Note: the PDK is modified. The flow below ran on IHP SG13G2 with a modified .lib file, in which the cells' delays, pin capacitances and power were randomly rescaled. The results are therefore not those of the original IHP SG13G2. The other PDK files (.lef, .gds, wire RC) are unchanged.

[config.mk]
export PLATFORM = ihp-sg13g2
export DESIGN_NAME = fetch_prefetch_unit
export DESIGN_NICKNAME = d
export VERILOG_FILES = /design/src/rtl/fetch_prefetch_unit.sv
export SDC_FILE = /design/constraint.sdc
export NUM_CORES = 1
export LEC_CHECK = 0
export BUFFER_PORTS_ARGS = -buffer_cell sg13g2_buf_4
export CORE_MARGIN = 22
export CORE_UTILIZATION = 34
export DETAILED_ROUTE_END_ITERATION = 8
export LIB_FILES = /design/modified/sg13g2_stdcell_typ_1p20V_25C.lib
export PLACE_DENSITY = 0.5
export SYNTH_ARGS = -nofsm -noshare
export SYNTH_HDL_FRONTEND = slang
export SYNTH_SLANG_ARGS = --single-unit
[constraint.sdc]
create_clock -name clk -period 1.5 [get_ports clk]
set_clock_uncertainty 0.1 [all_clocks]
set_input_delay 0.375 -clock clk [delete_from_list [all_inputs] [get_ports clk]]
set_output_delay 0.375 -clock clk [all_outputs]
set_load 0.005 [all_outputs]
[src/rtl/fetch_prefetch_unit.sv]
// Instruction fetch/prefetch stage: issues sequential word fetches, buffers
// returned words with their PC in an in-order FIFO, and flushes on redirect.
module fetch_prefetch_unit #(
  parameter int unsigned DEPTH    = 4,
  parameter logic [31:0] RESET_PC = 32'h0000_0000
) (
  input  logic        clk,
  input  logic        reset,
  output logic        mem_req_valid,
  input  logic        mem_req_ready,
  output logic [31:0] mem_req_addr,
  input  logic        mem_rsp_valid,
  input  logic [31:0] mem_rsp_data,
  output logic        instr_valid,
  input  logic        instr_ready,
  output logic [31:0] instr,
  output logic [31:0] instr_pc,
  input  logic        redirect,
  input  logic [31:0] redirect_pc
);
  localparam int unsigned AW = $clog2(DEPTH);
  localparam int unsigned CW = AW + 1;

  typedef struct packed {
    logic [31:0] data;
    logic [31:0] pc;
  } entry_t;

  typedef enum logic {FETCH, DRAIN} state_t;

  state_t        state, state_nxt;
  logic [31:0]   fetch_pc, fetch_pc_nxt;
  logic [31:0]   rsp_pc, rsp_pc_nxt;
  logic [CW-1:0] outstanding, outstanding_nxt;
  logic [CW-1:0] drop_cnt, drop_cnt_nxt;
  logic [CW-1:0] count;
  logic [AW-1:0] wr_ptr, rd_ptr;
  entry_t        fifo [DEPTH];
  logic [CW:0]   occupancy;
  logic [31:0]   redirect_base;
  logic          credit, req_hs, push, pop;

  assign redirect_base = redirect_pc & ~32'd3;
  assign occupancy     = {1'b0, count} + {1'b0, outstanding};
  assign credit        = occupancy < (CW+1)'(DEPTH);

  // Request is gated during reset and on a redirect cycle so the memory never
  // accepts a fetch that this block would not count.
  assign mem_req_valid = reset && !redirect && (state == FETCH) && credit;
  assign mem_req_addr  = fetch_pc;
  assign req_hs        = mem_req_valid && mem_req_ready;

  assign push        = mem_rsp_valid && !redirect && (state == FETCH);
  assign instr_valid = (count != '0);
  assign pop         = instr_valid && instr_ready && !redirect;
  assign instr       = fifo[rd_ptr].data;
  assign instr_pc    = fifo[rd_ptr].pc;

  always_comb begin
    state_nxt       = state;
    fetch_pc_nxt    = fetch_pc;
    rsp_pc_nxt      = rsp_pc;
    outstanding_nxt = outstanding;
    drop_cnt_nxt    = drop_cnt;
    if (redirect) begin
      // A response arriving with the redirect is already stale and is dropped.
      fetch_pc_nxt    = redirect_base;
      rsp_pc_nxt      = redirect_base;
      outstanding_nxt = outstanding - CW'(mem_rsp_valid);
      drop_cnt_nxt    = outstanding_nxt;
      state_nxt       = (outstanding_nxt == '0) ? FETCH : DRAIN;
    end else begin
      if (req_hs) fetch_pc_nxt = fetch_pc + 32'd4;
      if (push)   rsp_pc_nxt   = rsp_pc + 32'd4;
      outstanding_nxt = outstanding + CW'(req_hs) - CW'(mem_rsp_valid);
      if (state == DRAIN && mem_rsp_valid) begin
        drop_cnt_nxt = drop_cnt - CW'(1);
        if (drop_cnt == CW'(1)) state_nxt = FETCH;
      end
    end
  end

  always_ff @(posedge clk or negedge reset) begin
    if (!reset) begin
      state       <= FETCH;
      fetch_pc    <= RESET_PC;
      rsp_pc      <= RESET_PC;
      outstanding <= '0;
      drop_cnt    <= '0;
    end else begin
      state       <= state_nxt;
      fetch_pc    <= fetch_pc_nxt;
      rsp_pc      <= rsp_pc_nxt;
      outstanding <= outstanding_nxt;
      drop_cnt    <= drop_cnt_nxt;
    end
  end

  // Credit keeps count+outstanding <= DEPTH, so a push always has room even
  // when it coincides with a pop.
  always_ff @(posedge clk or negedge reset) begin
    if (!reset) begin
      wr_ptr <= '0;
      rd_ptr <= '0;
      count  <= '0;
      for (int i = 0; i < DEPTH; i++) fifo[i] <= '0;
    end else if (redirect) begin
      wr_ptr <= '0;
      rd_ptr <= '0;
      count  <= '0;
    end else begin
      if (push) begin
        fifo[wr_ptr] <= '{data: mem_rsp_data, pc: rsp_pc};
        wr_ptr       <= wr_ptr + AW'(1);
      end
      if (pop) rd_ptr <= rd_ptr + AW'(1);
      count <= count + CW'(push) - CW'(pop);
    end
  end

endmodule
[ihp-sg13g2_excerpts/config.mk]
# From ihp-sg13g2/config.mk (excerpt)
# The design's config.mk overrides what is set with ?=.
export DONT_USE_CELLS += \
sg13g2_lgcp_1 \
sg13g2_sighold \
sg13g2_slgcp_1 \
sg13g2_dfrbp_2
export CORE_MARGIN ?= 17.5
export PLACE_DENSITY ?= 0.65
export MIN_ROUTING_LAYER    ?= Metal2
export MAX_ROUTING_LAYER    ?= Metal5
[ihp-sg13g2_excerpts/tech.lef]
# From ihp-sg13g2/lef/sg13g2_tech.lef (excerpt)
LAYER Metal2
  TYPE ROUTING ;
  DIRECTION VERTICAL ;
  PITCH 0.48 ;
  WIDTH 0.20 ;
END Metal2
LAYER Metal3
  TYPE ROUTING ;
  DIRECTION HORIZONTAL ;
  PITCH 0.42 ;
  WIDTH 0.20 ;
END Metal3
LAYER Metal4
  TYPE ROUTING ;
  DIRECTION VERTICAL ;
  PITCH 0.48 ;
  WIDTH 0.20 ;
END Metal4
LAYER Metal5
  TYPE ROUTING ;
  DIRECTION HORIZONTAL ;
  PITCH 0.42 ;
  WIDTH 0.20 ;
END Metal5
# From ihp-sg13g2/lef/sg13g2_stdcell.lef (excerpt)
SITE CoreSite
  CLASS CORE ;
  SIZE 0.48 BY 3.78 ;
END CoreSite
[ihp-sg13g2_excerpts/setRC.tcl]
# From ihp-sg13g2/setRC.tcl (excerpt)
# Resistance in kohm and capacitance in pF, per um of wire. Final timing uses extracted values instead.
set_layer_rc -layer Metal2 -resistance 2.53519E-03 -capacitance 1.69121E-04
set_layer_rc -layer Metal3 -resistance 1.54329E-03 -capacitance 1.82832E-04
set_layer_rc -layer Metal4 -resistance 6.31424E-04 -capacitance 1.66454E-04
set_layer_rc -layer Metal5 -resistance 6.84051E-04 -capacitance 8.57431E-05
set_wire_rc -signal -resistance 2.07259E-03 -capacitance 1.73072E-04
set_wire_rc -clock -resistance 2.48603E-03 -capacitance 1.44812E-04
[ihp-sg13g2_excerpts/modified/cells.lib]
/* Modified .lib (not the original IHP SG13G2 values) */
/* An excerpt, not the whole library; the values are the modified ones that the flow read. Cells:
   for some kinds of gate, the type with the most total area after synthesis (run 1). Some cells of
   the worst setup path after layout (run 1) are included. Delay tables are given for some arcs of
   that path, cut to the rows and columns near its slews and loads. Of an arc's conditions, only
   those that set its delay on the path are kept. The other tables are samples, cut to their first
   index points. Other cells, attributes and tables are omitted. */
/* /design/modified/sg13g2_stdcell_typ_1p20V_25C.lib (modified) */
library (sg13g2_stdcell_typ_1p20V_25C) {
  delay_model : table_lookup;
  capacitive_load_unit (1,pf);
  leakage_power_unit : "1pW";
  time_unit : "1ns";
  voltage_unit : "1V";
  nom_voltage : 1.2;
  power_lut_template (POWER_7x7ds1) {
    variable_1 : input_transition_time;
    variable_2 : total_output_net_capacitance;
  }
  lu_table_template (TIMING_DELAY_7x7ds1) {
    variable_1 : input_net_transition;
    variable_2 : total_output_net_capacitance;
  }
  power_lut_template (passive_POWER_7x1ds1) {
    variable_1 : input_transition_time;
  }
  cell (sg13g2_a21o_1) {
    area : 12.7008;
    cell_leakage_power : 126.637;
    pin (X) {
      direction : "output";
      function : "((A1*A2)+B1)";
      timing () {
        related_pin : "A1";
        timing_sense : positive_unate;
        timing_type : combinational;
        cell_rise (TIMING_DELAY_7x7ds1) {
          index_1 ("0.0186, 0.0966");
          index_2 ("0.001, 0.0234");
          values ( \
            "0.0549227, 0.102993", \
            "0.0793172, 0.127472" \
          );
        }
      }
    }
    pin (A1) {
      direction : "input";
      capacitance : 0.00222842;
    }
    pin (A2) {
      direction : "input";
      capacitance : 0.00230202;
    }
    pin (B1) {
      direction : "input";
      capacitance : 0.00215794;
    }
  }
  cell (sg13g2_and4_1) {
    area : 14.5152;
    cell_leakage_power : 159.504;
    pin (X) {
      direction : "output";
      function : "(A*B*C*D)";
      timing () {
        related_pin : "A";
        timing_sense : positive_unate;
        timing_type : combinational;
        cell_rise (TIMING_DELAY_7x7ds1) {
          index_1 ("0.0186, 0.0966");
          index_2 ("0.001, 0.0234");
          values ( \
            "0.102405, 0.176985", \
            "0.129474, 0.204672" \
          );
        }
      }
    }
    pin (A) {
      direction : "input";
      capacitance : 0.00180103;
    }
    pin (B) {
      direction : "input";
      capacitance : 0.0018968;
    }
    pin (C) {
      direction : "input";
      capacitance : 0.0018933;
    }
    pin (D) {
      direction : "input";
      capacitance : 0.00189935;
    }
  }
  cell (sg13g2_buf_1) {
    area : 7.2576;
    cell_leakage_power : 124.658;
    pin (X) {
      direction : "output";
      function : "A";
    }
    pin (A) {
      direction : "input";
      capacitance : 0.00176544;
    }
  }
  cell (sg13g2_buf_4) {
    area : 14.5152;
    pin (X) {
      direction : "output";
      function : "A";
      timing () {
        related_pin : "A";
        timing_sense : positive_unate;
        timing_type : combinational;
        cell_fall (TIMING_DELAY_7x7ds1) {
          index_1 ("0.0966, 0.174");
          index_2 ("0.001, 0.0936");
          values ( \
            "0.0748838, 0.123791", \
            "0.0933937, 0.143866" \
          );
        }
      }
    }
    pin (A) {
      direction : "input";
      capacitance : 0.00288768;
    }
  }
  cell (sg13g2_buf_8) {
    area : 23.5872;
    pin (X) {
      direction : "output";
      function : "A";
      timing () {
        related_pin : "A";
        timing_sense : positive_unate;
        timing_type : combinational;
        cell_rise (TIMING_DELAY_7x7ds1) {
          index_1 ("0.0186, 0.0966, 0.174");
          index_2 ("0.001, 0.1872, 0.312");
          values ( \
            "0.0419028, 0.0965332, 0.129434", \
            "0.0702589, 0.125771, 0.15856", \
            "0.088707, 0.145692, 0.17841" \
          );
        }
      }
    }
    pin (A) {
      direction : "input";
      capacitance : 0.00668131;
    }
  }
  cell (sg13g2_dfrbpq_1) {
    area : 48.9888;
    cell_leakage_power : 393.097;
    pin (Q) {
      direction : "output";
      function : "IQ";
    }
    pin (CLK) {
      direction : "input";
      capacitance : 0.0026312;
      internal_power () {
        rise_power (passive_POWER_7x1ds1) {
          index_1 ("0.0186, 0.0966, 0.174");
          values ( \
            "0.0109363, 0.0105539, 0.01058" \
          );
        }
      }
    }
    pin (D) {
      direction : "input";
      capacitance : 0.00134864;
    }
    pin (RESET_B) {
      direction : "input";
      capacitance : 0.00483233;
    }
    ff (IQ,IQN) {
      clear : "RESET_B'";
      clocked_on : "CLK";
      next_state : "D";
    }
  }
  cell (sg13g2_dfrbpq_2) {
    area : 50.8032;
    pin (Q) {
      direction : "output";
      function : "IQ";
      timing () {
        related_pin : "CLK";
        timing_sense : non_unate;
        timing_type : rising_edge;
        cell_rise (TIMING_DELAY_7x7ds1) {
          index_1 ("0.0186, 0.0966, 0.174");
          index_2 ("0.001, 0.0468");
          values ( \
            "0.205999, 0.294271", \
            "0.252184, 0.340446", \
            "0.283779, 0.372021" \
          );
        }
      }
    }
    pin (CLK) {
      direction : "input";
      capacitance : 0.00264011;
    }
    pin (D) {
      direction : "input";
      capacitance : 0.00135212;
    }
    pin (RESET_B) {
      direction : "input";
      capacitance : 0.00487418;
    }
    ff (IQ,IQN) {
      clear : "RESET_B'";
      clocked_on : "CLK";
      next_state : "D";
    }
  }
  cell (sg13g2_inv_1) {
    area : 5.4432;
    cell_leakage_power : 78.124;
    pin (Y) {
      direction : "output";
      function : "!(A)";
      timing () {
        related_pin : "A";
        timing_sense : negative_unate;
        timing_type : combinational;
        cell_rise (TIMING_DELAY_7x7ds1) {
          index_1 ("0.0186, 0.0966, 0.174");
          index_2 ("0.001, 0.0234");
          values ( \
            "0.0158348, 0.0653706", \
            "0.0306717, 0.0980818", \
            "0.0380837, 0.123993" \
          );
        }
      }
    }
    pin (A) {
      direction : "input";
      capacitance : 0.00283878;
    }
  }
  cell (sg13g2_mux2_1) {
    area : 18.144;
    cell_leakage_power : 216.778;
    pin (X) {
      direction : "output";
      function : "(!S*A0)+(S*A1)";
      internal_power () {
        related_pin : "S";
        rise_power (POWER_7x7ds1) {
          index_1 ("0.0186, 0.0966, 0.174");
          index_2 ("0.001, 0.0234, 0.039");
          values ( \
            "0.0108921, 0.0113488, 0.0113818", \
            "0.0107825, 0.0112161, 0.0112862", \
            "0.0107451, 0.0110937, 0.0111676" \
          );
        }
      }
    }
    pin (A0) {
      direction : "input";
      capacitance : 0.0025303;
    }
    pin (A1) {
      direction : "input";
      capacitance : 0.002625;
    }
    pin (S) {
      direction : "input";
      capacitance : 0.00459578;
    }
  }
  cell (sg13g2_mux4_1) {
    area : 38.1024;
    pin (X) {
      direction : "output";
      function : "(A0*(!S0*!S1))+(A1*(S0*!S1))+(A2*(!S0*S1))+(A3*(S0*S1))";
      timing () {
        related_pin : "S0";
        timing_sense : negative_unate;
        timing_type : combinational;
        when : "(A2 * !A3 * S1)";
        cell_fall (TIMING_DELAY_7x7ds1) {
          index_1 ("0.0186, 0.0966, 0.174");
          index_2 ("0.001, 0.0234");
          values ( \
            "0.231854, 0.328177", \
            "0.278969, 0.375125", \
            "0.309025, 0.405076" \
          );
        }
      }
    }
    pin (A0) {
      direction : "input";
      capacitance : 0.00253198;
    }
    pin (A1) {
      direction : "input";
      capacitance : 0.00251136;
    }
    pin (A2) {
      direction : "input";
      capacitance : 0.00253076;
    }
    pin (A3) {
      direction : "input";
      capacitance : 0.00258696;
    }
    pin (S0) {
      direction : "input";
      capacitance : 0.00750639;
    }
    pin (S1) {
      direction : "input";
      capacitance : 0.00456643;
    }
  }
  cell (sg13g2_nand2_1) {
    area : 7.2576;
    cell_leakage_power : 76.3709;
    pin (Y) {
      direction : "output";
      function : "!(A*B)";
      timing () {
        related_pin : "A";
        timing_sense : negative_unate;
        timing_type : combinational;
        cell_rise (TIMING_DELAY_7x7ds1) {
          index_1 ("0.0186, 0.0966, 0.174");
          index_2 ("0.001, 0.0234");
          values ( \
            "0.0154482, 0.059065", \
            "0.0297198, 0.0880688", \
            "0.0368419, 0.111049" \
          );
        }
      }
    }
    pin (A) {
      direction : "input";
      capacitance : 0.00204901;
    }
    pin (B) {
      direction : "input";
      capacitance : 0.00211447;
    }
  }
  cell (sg13g2_nor2_1) {
    area : 7.2576;
    cell_leakage_power : 82.0943;
    pin (Y) {
      direction : "output";
      function : "!(A+B)";
      timing () {
        related_pin : "A";
        timing_sense : negative_unate;
        timing_type : combinational;
        cell_rise (TIMING_DELAY_7x7ds1) {
          index_1 ("0.0186, 0.0966");
          index_2 ("0.001, 0.0234");
          values ( \
            "0.049918, 0.205771", \
            "0.0780766, 0.242808" \
          );
        }
      }
    }
    pin (A) {
      direction : "input";
      capacitance : 0.00270621;
    }
    pin (B) {
      direction : "input";
      capacitance : 0.00259796;
    }
  }
  cell (sg13g2_o21ai_1) {
    area : 9.072;
    cell_leakage_power : 111.443;
    pin (Y) {
      direction : "output";
      function : "!((A1+A2)*B1)";
      timing () {
        related_pin : "A1";
        timing_sense : negative_unate;
        timing_type : combinational;
        cell_rise (TIMING_DELAY_7x7ds1) {
          index_1 ("0.0186, 0.0966");
          index_2 ("0.001, 0.0234");
          values ( \
            "0.0454522, 0.152066", \
            "0.0648368, 0.174102" \
          );
        }
      }
    }
    pin (A1) {
      direction : "input";
      capacitance : 0.00246123;
    }
    pin (A2) {
      direction : "input";
      capacitance : 0.00243864;
    }
    pin (B1) {
      direction : "input";
      capacitance : 0.00234303;
    }
  }
  cell (sg13g2_or3_1) {
    area : 12.7008;
    cell_leakage_power : 148.746;
    pin (X) {
      direction : "output";
      function : "(A+B+C)";
      timing () {
        related_pin : "A";
        timing_sense : positive_unate;
        timing_type : combinational;
        cell_rise (TIMING_DELAY_7x7ds1) {
          index_1 ("0.0186, 0.0966");
          index_2 ("0.001, 0.0234");
          values ( \
            "0.0413161, 0.0846061", \
            "0.0674829, 0.111025" \
          );
        }
      }
    }
    pin (A) {
      direction : "input";
      capacitance : 0.00186785;
    }
    pin (B) {
      direction : "input";
      capacitance : 0.00181989;
    }
    pin (C) {
      direction : "input";
      capacitance : 0.00173022;
    }
  }
  cell (sg13g2_tielo) {
    area : 7.2576;
    cell_leakage_power : 52.6417;
    pin (L_LO) {
      direction : "output";
      function : "0";
    }
  }
  cell (sg13g2_xnor2_1) {
    area : 14.5152;
    cell_leakage_power : 243.459;
    pin (Y) {
      direction : "output";
      function : "!(A^B)";
      timing () {
        related_pin : "A";
        timing_sense : non_unate;
        timing_type : combinational;
        cell_rise (TIMING_DELAY_7x7ds1) {
          index_1 ("0.0186, 0.0966");
          index_2 ("0.001, 0.0234, 0.039");
          values ( \
            "0.0511323, 0.17523, 0.259766", \
            "0.0770215, 0.205468, 0.290346" \
          );
        }
      }
      internal_power () {
        related_pin : "B";
        rise_power (POWER_7x7ds1) {
          index_1 ("0.0186, 0.0966, 0.174");
          index_2 ("0.001, 0.0234, 0.039");
          values ( \
            "0.0123297, 0.0122785, 0.0119988", \
            "0.0118071, 0.0120514, 0.0119921", \
            "0.0118157, 0.012073, 0.0119878" \
          );
        }
      }
    }
    pin (A) {
      direction : "input";
      capacitance : 0.00444121;
    }
    pin (B) {
      direction : "input";
      capacitance : 0.00401976;
    }
  }
}
(results with the modified .lib)
== After elaboration in Yosys (flattened, before gate mapping) ==
Cells that the tools add are included.
Widths: inputs -> output; s select.

* Add/sub/neg operators: 11
* Order comparisons: 4
* Equal/unequal tests: 1
* Multiplexer cells: 22
* Bitwise operators: 4
* Reduce and logical (&&, ||, !) cells: 20

{| class="wikitable"
|+ Operator list
! kind !! count
|-
| $bwmux 256 || 1
|-
| $mux 64 || 3
|-
| $bmux 64 s2 || 1
|-
| $demux 64 s2 || 1
|-
| $mux 32 || 4
|-
| $add 32x3->32 const B || 2
|-
| $mux 3 || 4
|-
| $logic_and 1x1->1 || 10
|-
| $reduce_bool 2->1 || 5
|-
| $sub 3x1->3 || 3
|-
| $mux 2 || 4
|-
| $add 3x1->3 || 2
|-
| $ge 3x3->1 const B || 2
|-
| $not 2->3 || 2
|-
| $add 2x1->2 const B || 2
|-
| $add 3x3->4 || 1
|-
| $lt 4x3->1 const B || 1
|-
| $mux 1 || 4
|-
| $reduce_and 2->1 || 2
|-
| $eq 3x1->1 const B || 1
|-
| $logic_not 3->1 || 1
|-
| $lt 3x1->1 const B || 1
|-
| $reduce_bool 3->1 || 1
|-
| $sub 3x1->3 const B || 1
|-
| 2 further kinds || 3
|}

* Bits in registers: 334
* Input bits: 70
* Word-level logic and storage cells: 78

== Logic depth before layout (Yosys ltp) ==
Gate-level depths: netlist (run 1).

* Depth in word-level cells: 8
* Depth in mapped cells: 9
* Gate-level depth less buffers: 5

== Worst setup path after synthesis (run 1) ==
No wires, ideal clock.

* Path kind: input to register
* From: in mem_rsp_valid
* To: reg rsp_pc[16]
* Library setup time: 0.152 ns
* Arrival time: 1.092 ns
* Data required time: 1.248 ns
* Slack: 0.156 ns
* Cell stages on the path: 8
* Buffers on the path: 3
* Path through: buf_8 > nand2b_1 > buf_4 > nor4_2 > buf_8 > nand4_1 > xnor2_1 > mux2_1

* Longest elaborated chain between the ends: 3

{| class="wikitable"
|+ Ends and longest elaborated chain
! what !! RTL line !! source
|-
| start: declaration || 12 || <nowiki>input logic mem_rsp_valid,</nowiki>
|-
| $logic_and 1x1->1 (2 in series) || 53 || <nowiki>assign push = mem_rsp_valid && !redirect && (state == FETCH);</nowiki>
|-
| $reduce_bool 2->1 (no source line) || -- ||
|-
| end signal: assignment || 93 || <nowiki>rsp_pc <= rsp_pc_nxt;</nowiki>
|-
| end: declaration || 33 || <nowiki>logic [31:0] rsp_pc, rsp_pc_nxt;</nowiki>
|}

No other way between the ends.
A chain may end at the register's enable or synchronous reset.

== Worst setup path in the final report (run 1) ==
* From: reg rd_ptr[0]
* To: out instr_pc[20]

* Longest elaborated chain between the ends: 4

{| class="wikitable"
|+ Ends and longest elaborated chain
! what !! RTL line !! source
|-
| start: declaration || 37 || <nowiki>logic [AW-1:0] wr_ptr, rd_ptr;</nowiki>
|-
| start signal: assignment || 116 || <nowiki>if (pop) rd_ptr <= rd_ptr + AW'(1);</nowiki>
|-
| $not 2->3 (not written as such) || 57 || <nowiki>assign instr_pc = fifo[rd_ptr].pc;</nowiki>
|-
| $bmux 64 s2 || 57 ||
|-
| $mux 64 (not written as such) (2 in series) || 57 ||
|-
| end: declaration || 17 || <nowiki>output logic [31:0] instr_pc,</nowiki>
|}

No other way between the ends. The select of a mux whose other input is x is not followed.

== Cells and area after synthesis (run 1), for the excerpt's cell types ==
{| class="wikitable"
|+ Cells by type
! cell type !! count !! area (um^2)
|-
| dfrbpq_1 || 322 || 15774.4
|-
| mux2_1 || 262 || 4753.7
|-
| mux4_1 || 62 || 2362.3
|-
| xnor2_1 || 36 || 522.5
|-
| o21ai_1 || 47 || 426.4
|-
| buf_1 || 53 || 384.7
|-
| nand2_1 || 53 || 384.7
|-
| buf_4 || 24 || 348.4
|-
| buf_8 || 10 || 235.9
|-
| nor2_1 || 23 || 166.9
|-
| a21o_1 || 12 || 152.4
|-
| inv_1 || 19 || 103.4
|-
| and4_1 || 6 || 87.1
|-
| or3_1 || 5 || 63.5
|-
| tielo || 1 || 7.3
|-
| types not in the excerpt (20) || 218 || 2442.0
|-
| total || 1153 || 28215.5
|}

== Slew, load and delay along the final worst setup path (run 1) ==
With extracted wires. A load is pins plus wire; the timer also models wire resistance, so a delay can differ from the table's value at that load.

* Path kind: register to output
* Launch clock arrival: 0.1826 ns

{| class="wikitable"
|+ Arc by arc
! cell type !! timing arc !! edge in and out !! input wire delay (ns) !! input slew (ns) !! fanout !! load capacitance (pF) !! cell delay (ns)
|-
| dfrbpq_2 || CLK to Q || rise to rise || 0.0000 || 0.0178 || 3 || 0.0276 || 0.2565
|-
| buf_8 || A to X || rise to rise || 0.0004 || 0.0827 || 6 || 0.0876 || 0.0888
|-
| buf_8 || A to X || rise to rise || 0.0031 || 0.0434 || 2 || 0.0217 || 0.0570
|-
| mux4_1 || S0 to X || rise to fall || 0.0002 || 0.0187 || 1 || 0.0192 || 0.3101
|-
| buf_4 || A to X || fall to fall || 0.0005 || 0.1082 || 1 || 0.0083 || 0.0815
|}

* Arrival time: 0.9807 ns
* Data required time: 1.0250 ns
* Slack: 0.0443 ns

(results with the modified .lib)
==> results.toml, run 1 <==
[outcome]
status = "complete, no violations"

[detailed_routing]
drtIter0Drc = 363
postRouteAntennaNets = 0
viasPerCell = 6.52
wl_per_cell_um = 37.6
drt_drc_violations_left = 0
num_vias = 9932
dr.pass1.iters = 4
totalWireLength_um = 57200

[layout]
drive_gt1_share_pct = 21.7
antenna_cells = 0
layout_commonest_cell = "dfrbpq_1"
seqCellArea_um2 = 15800
final_cell_mix = "dfrbpq_1 (319), mux2_1 (262), buf_1 (179)"
fillers = 4746
final_nets = 1587
synthToLayoutAreaGrowth_pct = 21.6
multi_input_area_um2 = 10900

[timing]
fin_crit_sh_pct = 97.0
hold_viol_final = 0
whs_ps = 198
maxSlewHeadroom_pct = 89.5
max_freq_ghz = 0.687
fin_tns_setup_ps = 0
drv_slew = 0
post-route-min-period_ps = 1460
tightest_slew_ps = 264
drv_fanout = 0
setup_viol = 0
rsz0062_at_grt = "yes"

[logic_synthesis]
synth_cell_type_count = 35
ys_ff_latch = 322
synthFlopType = "dfrbpq_1"
seq_area_frac_synth_pct = 55.9
yosysWarnings = 1
netlist_area_um2 = 28200
syn_inst = 1153
synth.avg_cell_area_um2 = 24.5

[setup_path]
crit_path_start_kind = "register"
crit_path_cell_trace = "buf_8, buf_8, mux4_1, buf_4"
crit_fanout = 6
cp_top_family = "multiplexers"
cp_num_buf_inv = 3
slowest_delay_ps = 310
worst_ep_required_time_ps = 1020
worstReg2RegStart = "state$_DFFE_PN0P_"
cp-startpoint = "rd_ptr[0]$_DFFE_PN0P_"
cp_common_cell = "buf_8"
worstPathArrival_ps = 980
critPathCaptureType = "primary output"
critPathSlowestCell = "mux4_1"
crit_type = "reg -> out"

[floorplan]
io_pins = 168
coreArea_um2 = 82600
taps = 0
initial_utilization_pct = 34.2
fp.dieArea_um2 = 110000
dieHeight_um = 332
rows = 76
die_w_um = 332

[placement]
place_hpwl_um = 44200
gp_congestion = 0.522
io_buffer_count = 161

[flow_run]
maxCapViolations = 0

[global_routing]
grt_pass1_vias = 11400
antenna_found_initial = 0
grt_util_all_layers_pct = 6.74
overflow = 0
grt_pass1_wl_um = 86100
grt_max_degree = 9

[clock_tree]
clk_pin_slew_worst_paths_ps = 20
cts_tree = "built"
h-tree-depth = 3
cts_buffers = 50
numClockSinks = 322
clockBufferDepth = 3
clock-root-buffer = "buf_16"
ctsHoldBuffers = 0
worstSkewPairLatency_ps = 180

[power_and_ir_drop]
vdd_ir_drop_max_v = 0.0139
p_per_area_nw_per_um2 = 896
leakagePower_nw = 3020

[worst_hold_path]
worstHoldPathType = "reg -> reg"
hold_start = "fifo[23]$_DFFE_PN0P_"
## sequential cells by signal, indices dropped and copies added (netlist names)
| register | cells |
|---|---|
| wr_ptr | 2 |
| count | 3 |
| outstanding | 3 |
| fifo | 248 |
| rsp_pc | 30 |
| state | 1 |
| mem_req_addr | 30 |
| drop_cnt | 3 |
| rd_ptr | 2 |
## timing repair
item,4_1_cts,5_1_grt
pin swaps,0,3
endpoints found under the setup margin,58,47
resized for setup,45,20
setup buffers,5,5
## per-layer routing
metal | wire (µm) | vias up | track usage (%)
Metal1 | - | 5213 | -
Metal2 | 28800 | 4658 | 15.3
Metal3 | 28000 | 61 | 12.0
Metal4 | 447 | 0 | 0
Metal5 | 0 | - | 0
## cells by family after synthesis
| logic type | after synthesis | synth area share, % |
|---|---|---|
| AO/OA/AOI/OAI | 84 | 2.97 |
| XOR/XNOR | 48 | 2.47 |
| buffers and inverters | 146 | 5.60 |
| flip-flops | 322 | 55.9 |
| multiplexers | 324 | 25.2 |
| other | 1 | 0.0257 |
| AND/OR/NAND/NOR | 228 | 7.81 |
## metrics by stage
step	total power, W	util [%]	cell area, µm²	instances	worst slack (ps)
2_1_floorplan	0.0175	-	28200	1156	156
3_3_place_gp	0.0202	37.7	31200	1455	-78.9
3_5_place_dp	0.0202	37.7	31200	1455	-98.8
4_1_cts	0.0309	41.3	34100	1518	-19.0
5_1_grt	0.0318	41.5	34300	1523	-44.1
6_report	0.0307	41.5	34300	1523	44.3
## final cells by class
| cell class | count | area share (%) |
|---|---|---|
| clock buffer | 58 | 7.67 |
| inverter | 19 | 0.301 |
| multi-input combinational | 684 | 31.7 |
| timing repair buffer | 436 | 14.3 |
| sequential | 322 | 46.0 |
| tie | 4 | 0.0846 |
## tightest hold or removal path, delay by kind of cell, from the launching register on
family             cells  cell delay (ps)
and+or+nand+nor        1               20
DFF                    1              210
AOI/OAI and AO/OA      1               20
## where the power goes
group	switching [W]	internal (W)
clock network	0.00243	0.00805
registers	0.000605	0.0140
logic	0.00158	0.00409
total	0.00462	0.0261
## cells in the mapped netlist, types with 8 or more instances
cell type	number	share of area [%]
dfrbpq_1	322	56
mux2_1	262	17
mux4_1	62	8.4
buf_1	53	1.4
nand2_1	53	1.4
o21ai_1	47	1.5
nand3_1	38	1.2
buf_2	36	1.2
xnor2_1	36	1.9
nand4_1	28	1.1
buf_4	24	1.2
nor2_1	23	0.59
inv_1	19	0.37
nor3_1	18	0.58
a21oi_1	15	0.48
a21o_1	12	0.54
xor2_1	12	0.62
buf_8	10	0.84
nor2b_1	9	0.29
and2_1	8	0.26
## path summary, 6_finish.rpt
check | to | slack [ps] | depth (start not counted)
max | instr_pc[20] | 40 | 4
min | fifo[23]$_DFFE_PN0P_ | 200 | 2
max reg2reg | mem_req_addr[29]$_DFFE_PN0P_ | 70 | 12
min reg2reg | fifo[23]$_DFFE_PN0P_ | 200 | 2
max in group asynchronous | fifo[12]$_DFFE_PN0P_ | 150 | 7
min in group asynchronous | fifo[159]$_DFFE_PN0P_ | 530 | 3
Note: power is estimated with default switching activity, not from simulation.
==> run 2: changes to the inputs <==
--- a/config.mk
+++ b/config.mk
@@ -6,11 +6,11 @@
 export NUM_CORES = 1
 export LEC_CHECK = 0
 export BUFFER_PORTS_ARGS = -buffer_cell sg13g2_buf_4
-export CORE_MARGIN = 22
 export CORE_UTILIZATION = 34
 export DETAILED_ROUTE_END_ITERATION = 8
 export LIB_FILES = /design/modified/sg13g2_stdcell_typ_1p20V_25C.lib
-export PLACE_DENSITY = 0.5
+export MAX_ROUTING_LAYER = Metal4
+export PLACE_DENSITY = 0.52
 export SYNTH_ARGS = -nofsm -noshare
 export SYNTH_HDL_FRONTEND = slang
 export SYNTH_SLANG_ARGS = --single-unit
==> constraint.sdc (replaced) <==
create_clock -name clk -period 1.32 [get_ports clk]
set_clock_uncertainty 0.1 [all_clocks]
set_input_delay 0.33 -clock clk [delete_from_list [all_inputs] [get_ports clk]]
set_output_delay 0.33 -clock clk [all_outputs]
set_load 0.005 [all_outputs]
(results with the modified .lib)
==> run 2 against run 1 <==
The flow now finishes with violations (setup timing); global-route usage grew 2.9 points; sequential share of layout area down 0.48 points; total power is 13% higher; largest cell class unchanged; largest power group unchanged; count of clock-buffer cells in the layout did not move; critical path depth up 1; design area grew 1.1%; sequential power rose by 14%; sequential cell count did not move; die area down 5.3%; register-to-register slack worse by 20 ps.
==> results.toml, run 2 (synthesized netlist as in run 1, its figures left out) <==
[detailed_routing]
wl_per_cell_um = 36.0
num_vias = 10100
viasPerCell = 6.46
postRouteAntennaNets = 0
drtIter0Drc = 369
totalWireLength_um = 56200
dr.pass1.iters = 4
drt_drc_violations_left = 0

[layout]
synthToLayoutAreaGrowth_pct = 23.0
drive_gt1_share_pct = 21.9
fillers = 4639
fin_cells = 1560
antenna_cells = 0
final_nets = 1624
layout_commonest_cell = "dfrbpq_1"
largest_reg_flops = 248
final_cell_mix = "dfrbpq_1 (315), mux2_1 (262), buf_1 (217)"
regMostFlops = "fifo"
post-route-util_pct = 42.6

[timing]
maxSlewHeadroom_pct = 90.5
fin_tns_setup_ps = -2040
max_freq_ghz = 0.714
whs_ps = 186
drv_slew = 0
fin_crit_sh_pct = 106
setup_viol = 52
drv_fanout = 0
rsz0062_at_grt = "yes"
hold_viol_final = 0
post-route-min-period_ps = 1400
fin_ws_ps = -79.9
tightest_slew_ps = 237

[placement]
io_buffer_count = 161
gp_congestion = 0.626
place_hpwl_um = 43200
dp_cells = 1482

[floorplan]
initial_utilization_pct = 34.6
taps = 0
rows = 75
dieHeight_um = 323
die_w_um = 323
io_pins = 168
fp.dieArea_um2 = 104000
coreArea_um2 = 81500

[global_routing]
grt_pass1_wl_um = 84600
grt_util_all_layers_pct = 9.68
grt_pass1_vias = 11400
antenna_found_initial = 0
grt_max_degree = 9
overflow = 0

[setup_path]
crit_fanout = 5
crit_path_start_kind = "register"
crit_type = "reg -> out"
worst_ep_required_time_ps = 890
critPathCaptureType = "primary output"
worstPathArrival_ps = 970

[flow_run]
maxCapViolations = 0

[worst_hold_path]
worstHoldPathType = "in -> reg"

[outcome]
status = "complete, but fails checks"
violations = "setup timing"

[power_and_ir_drop]
vdd_ir_drop_max_v = 0.0159
p_per_area_nw_per_um2 = 1010
seq_power_share_pct = 47.5
p_sw_w = 0.00519
p_comb_share_pct = 18.4
p_sw_share_pct = 14.9
p_int_w = 0.0297
p_clk_share_pct = 34.1
fin_total_pwr_w = 0.0349
leakagePower_nw = 2940

[clock_tree]
ctsHoldBuffers = 0
cts_buffers = 50
clockBufferDepth = 3
worstSkewPairLatency_ps = 190
numClockSinks = 322
h-tree-depth = 3
clk_pin_slew_worst_paths_ps = 20
clock-root-buffer = "buf_16"
cts_tree = "built"
[run 2: changes by cell type in the layout (fill, tap and decap cells not counted), sizes merged]
cell	previous run	this run
buf	494	531
[run 2: routing by layer]
| metal | GRT usage, % | up-vias | share of wire, % | wire length, µm |
|---|---|---|---|---|
| Metal4 | 0 | 0 | 0.55 | 310 |
| Metal2 | 15.7 | 4708 | 50 | 28100 |
| Metal5 | - | - | 0 | 0 |
| Metal3 | 12.6 | 80 | 49 | 27800 |
| Metal1 | - | 5286 | - | - |
[run 2: worst paths after layout]
check / slack [ps] / cells after the start / from / to
hold reg to reg: 200 / 2 / fifo[20]$_DFFE_PN0P_ / fifo[20]$_DFFE_PN0P_
max in group asynchronous: 100 / 6 / reset / fifo[144]$_DFFE_PN0P_
setup / recovery: -80 / 5 / rd_ptr[0]$_DFFE_PN0P_ / instr_pc[28]
min in group asynchronous: 350 / 2 / reset / rsp_pc[30]$_DFFE_PN0P_
hold / removal: 190 / 3 / redirect_pc[17] / rsp_pc[17]$_DFFE_PN0P_
setup reg to reg: 50 / 6 / rsp_pc[9]$_DFFE_PN0P_ / rsp_pc[28]$_DFFE_PN0P_
[run 2: stage by stage]
step	cell area (µm²)	worst slack, ps
finish	34700	-79.9
global route	34700	-154
global placement	31400	-268
floorplan	28200	21.1
CTS	34400	-127
detailed placement	31400	-271
[run 2: timing repair]
item	4_1_cts	5_1_grt
setup buffers	2	18
gates resized for setup	49	37
setup endpoints to repair	101	187
pin swaps	0	14
[run 2: final cells by class]
| class | instances | area [µm²] | share of cell area [%] |
|---|---|---|---|
| sequential | 322 | 15800 | 45.5 |
| inverter | 19 | 105 | 0.303 |
| multi-input combinational | 684 | 10900 | 31.5 |
| tie | 4 | 29.0 | 0.0837 |
| timing repair buffer | 473 | 5210 | 15.0 |
| clock buffer | 58 | 2630 | 7.58 |
[run 2: power by group through the flow]
stage | logic, W | registers [W] | clock network, W
floorplan | 0.00354 | 0.0164 | 0
global placement | 0.00629 | 0.0166 | 0
detailed placement | 0.00630 | 0.0166 | 0
CTS | 0.00651 | 0.0166 | 0.0120
global route | 0.00692 | 0.0167 | 0.0124
finish | 0.00641 | 0.0166 | 0.0119
[run 2: worst max-delay path, cell delays in order (launching register included)]
cell      delay, ps
dfrbpq_2        220
buf_2            80
buf_8            70
buf_2            70
mux4_1          280
buf_4            70
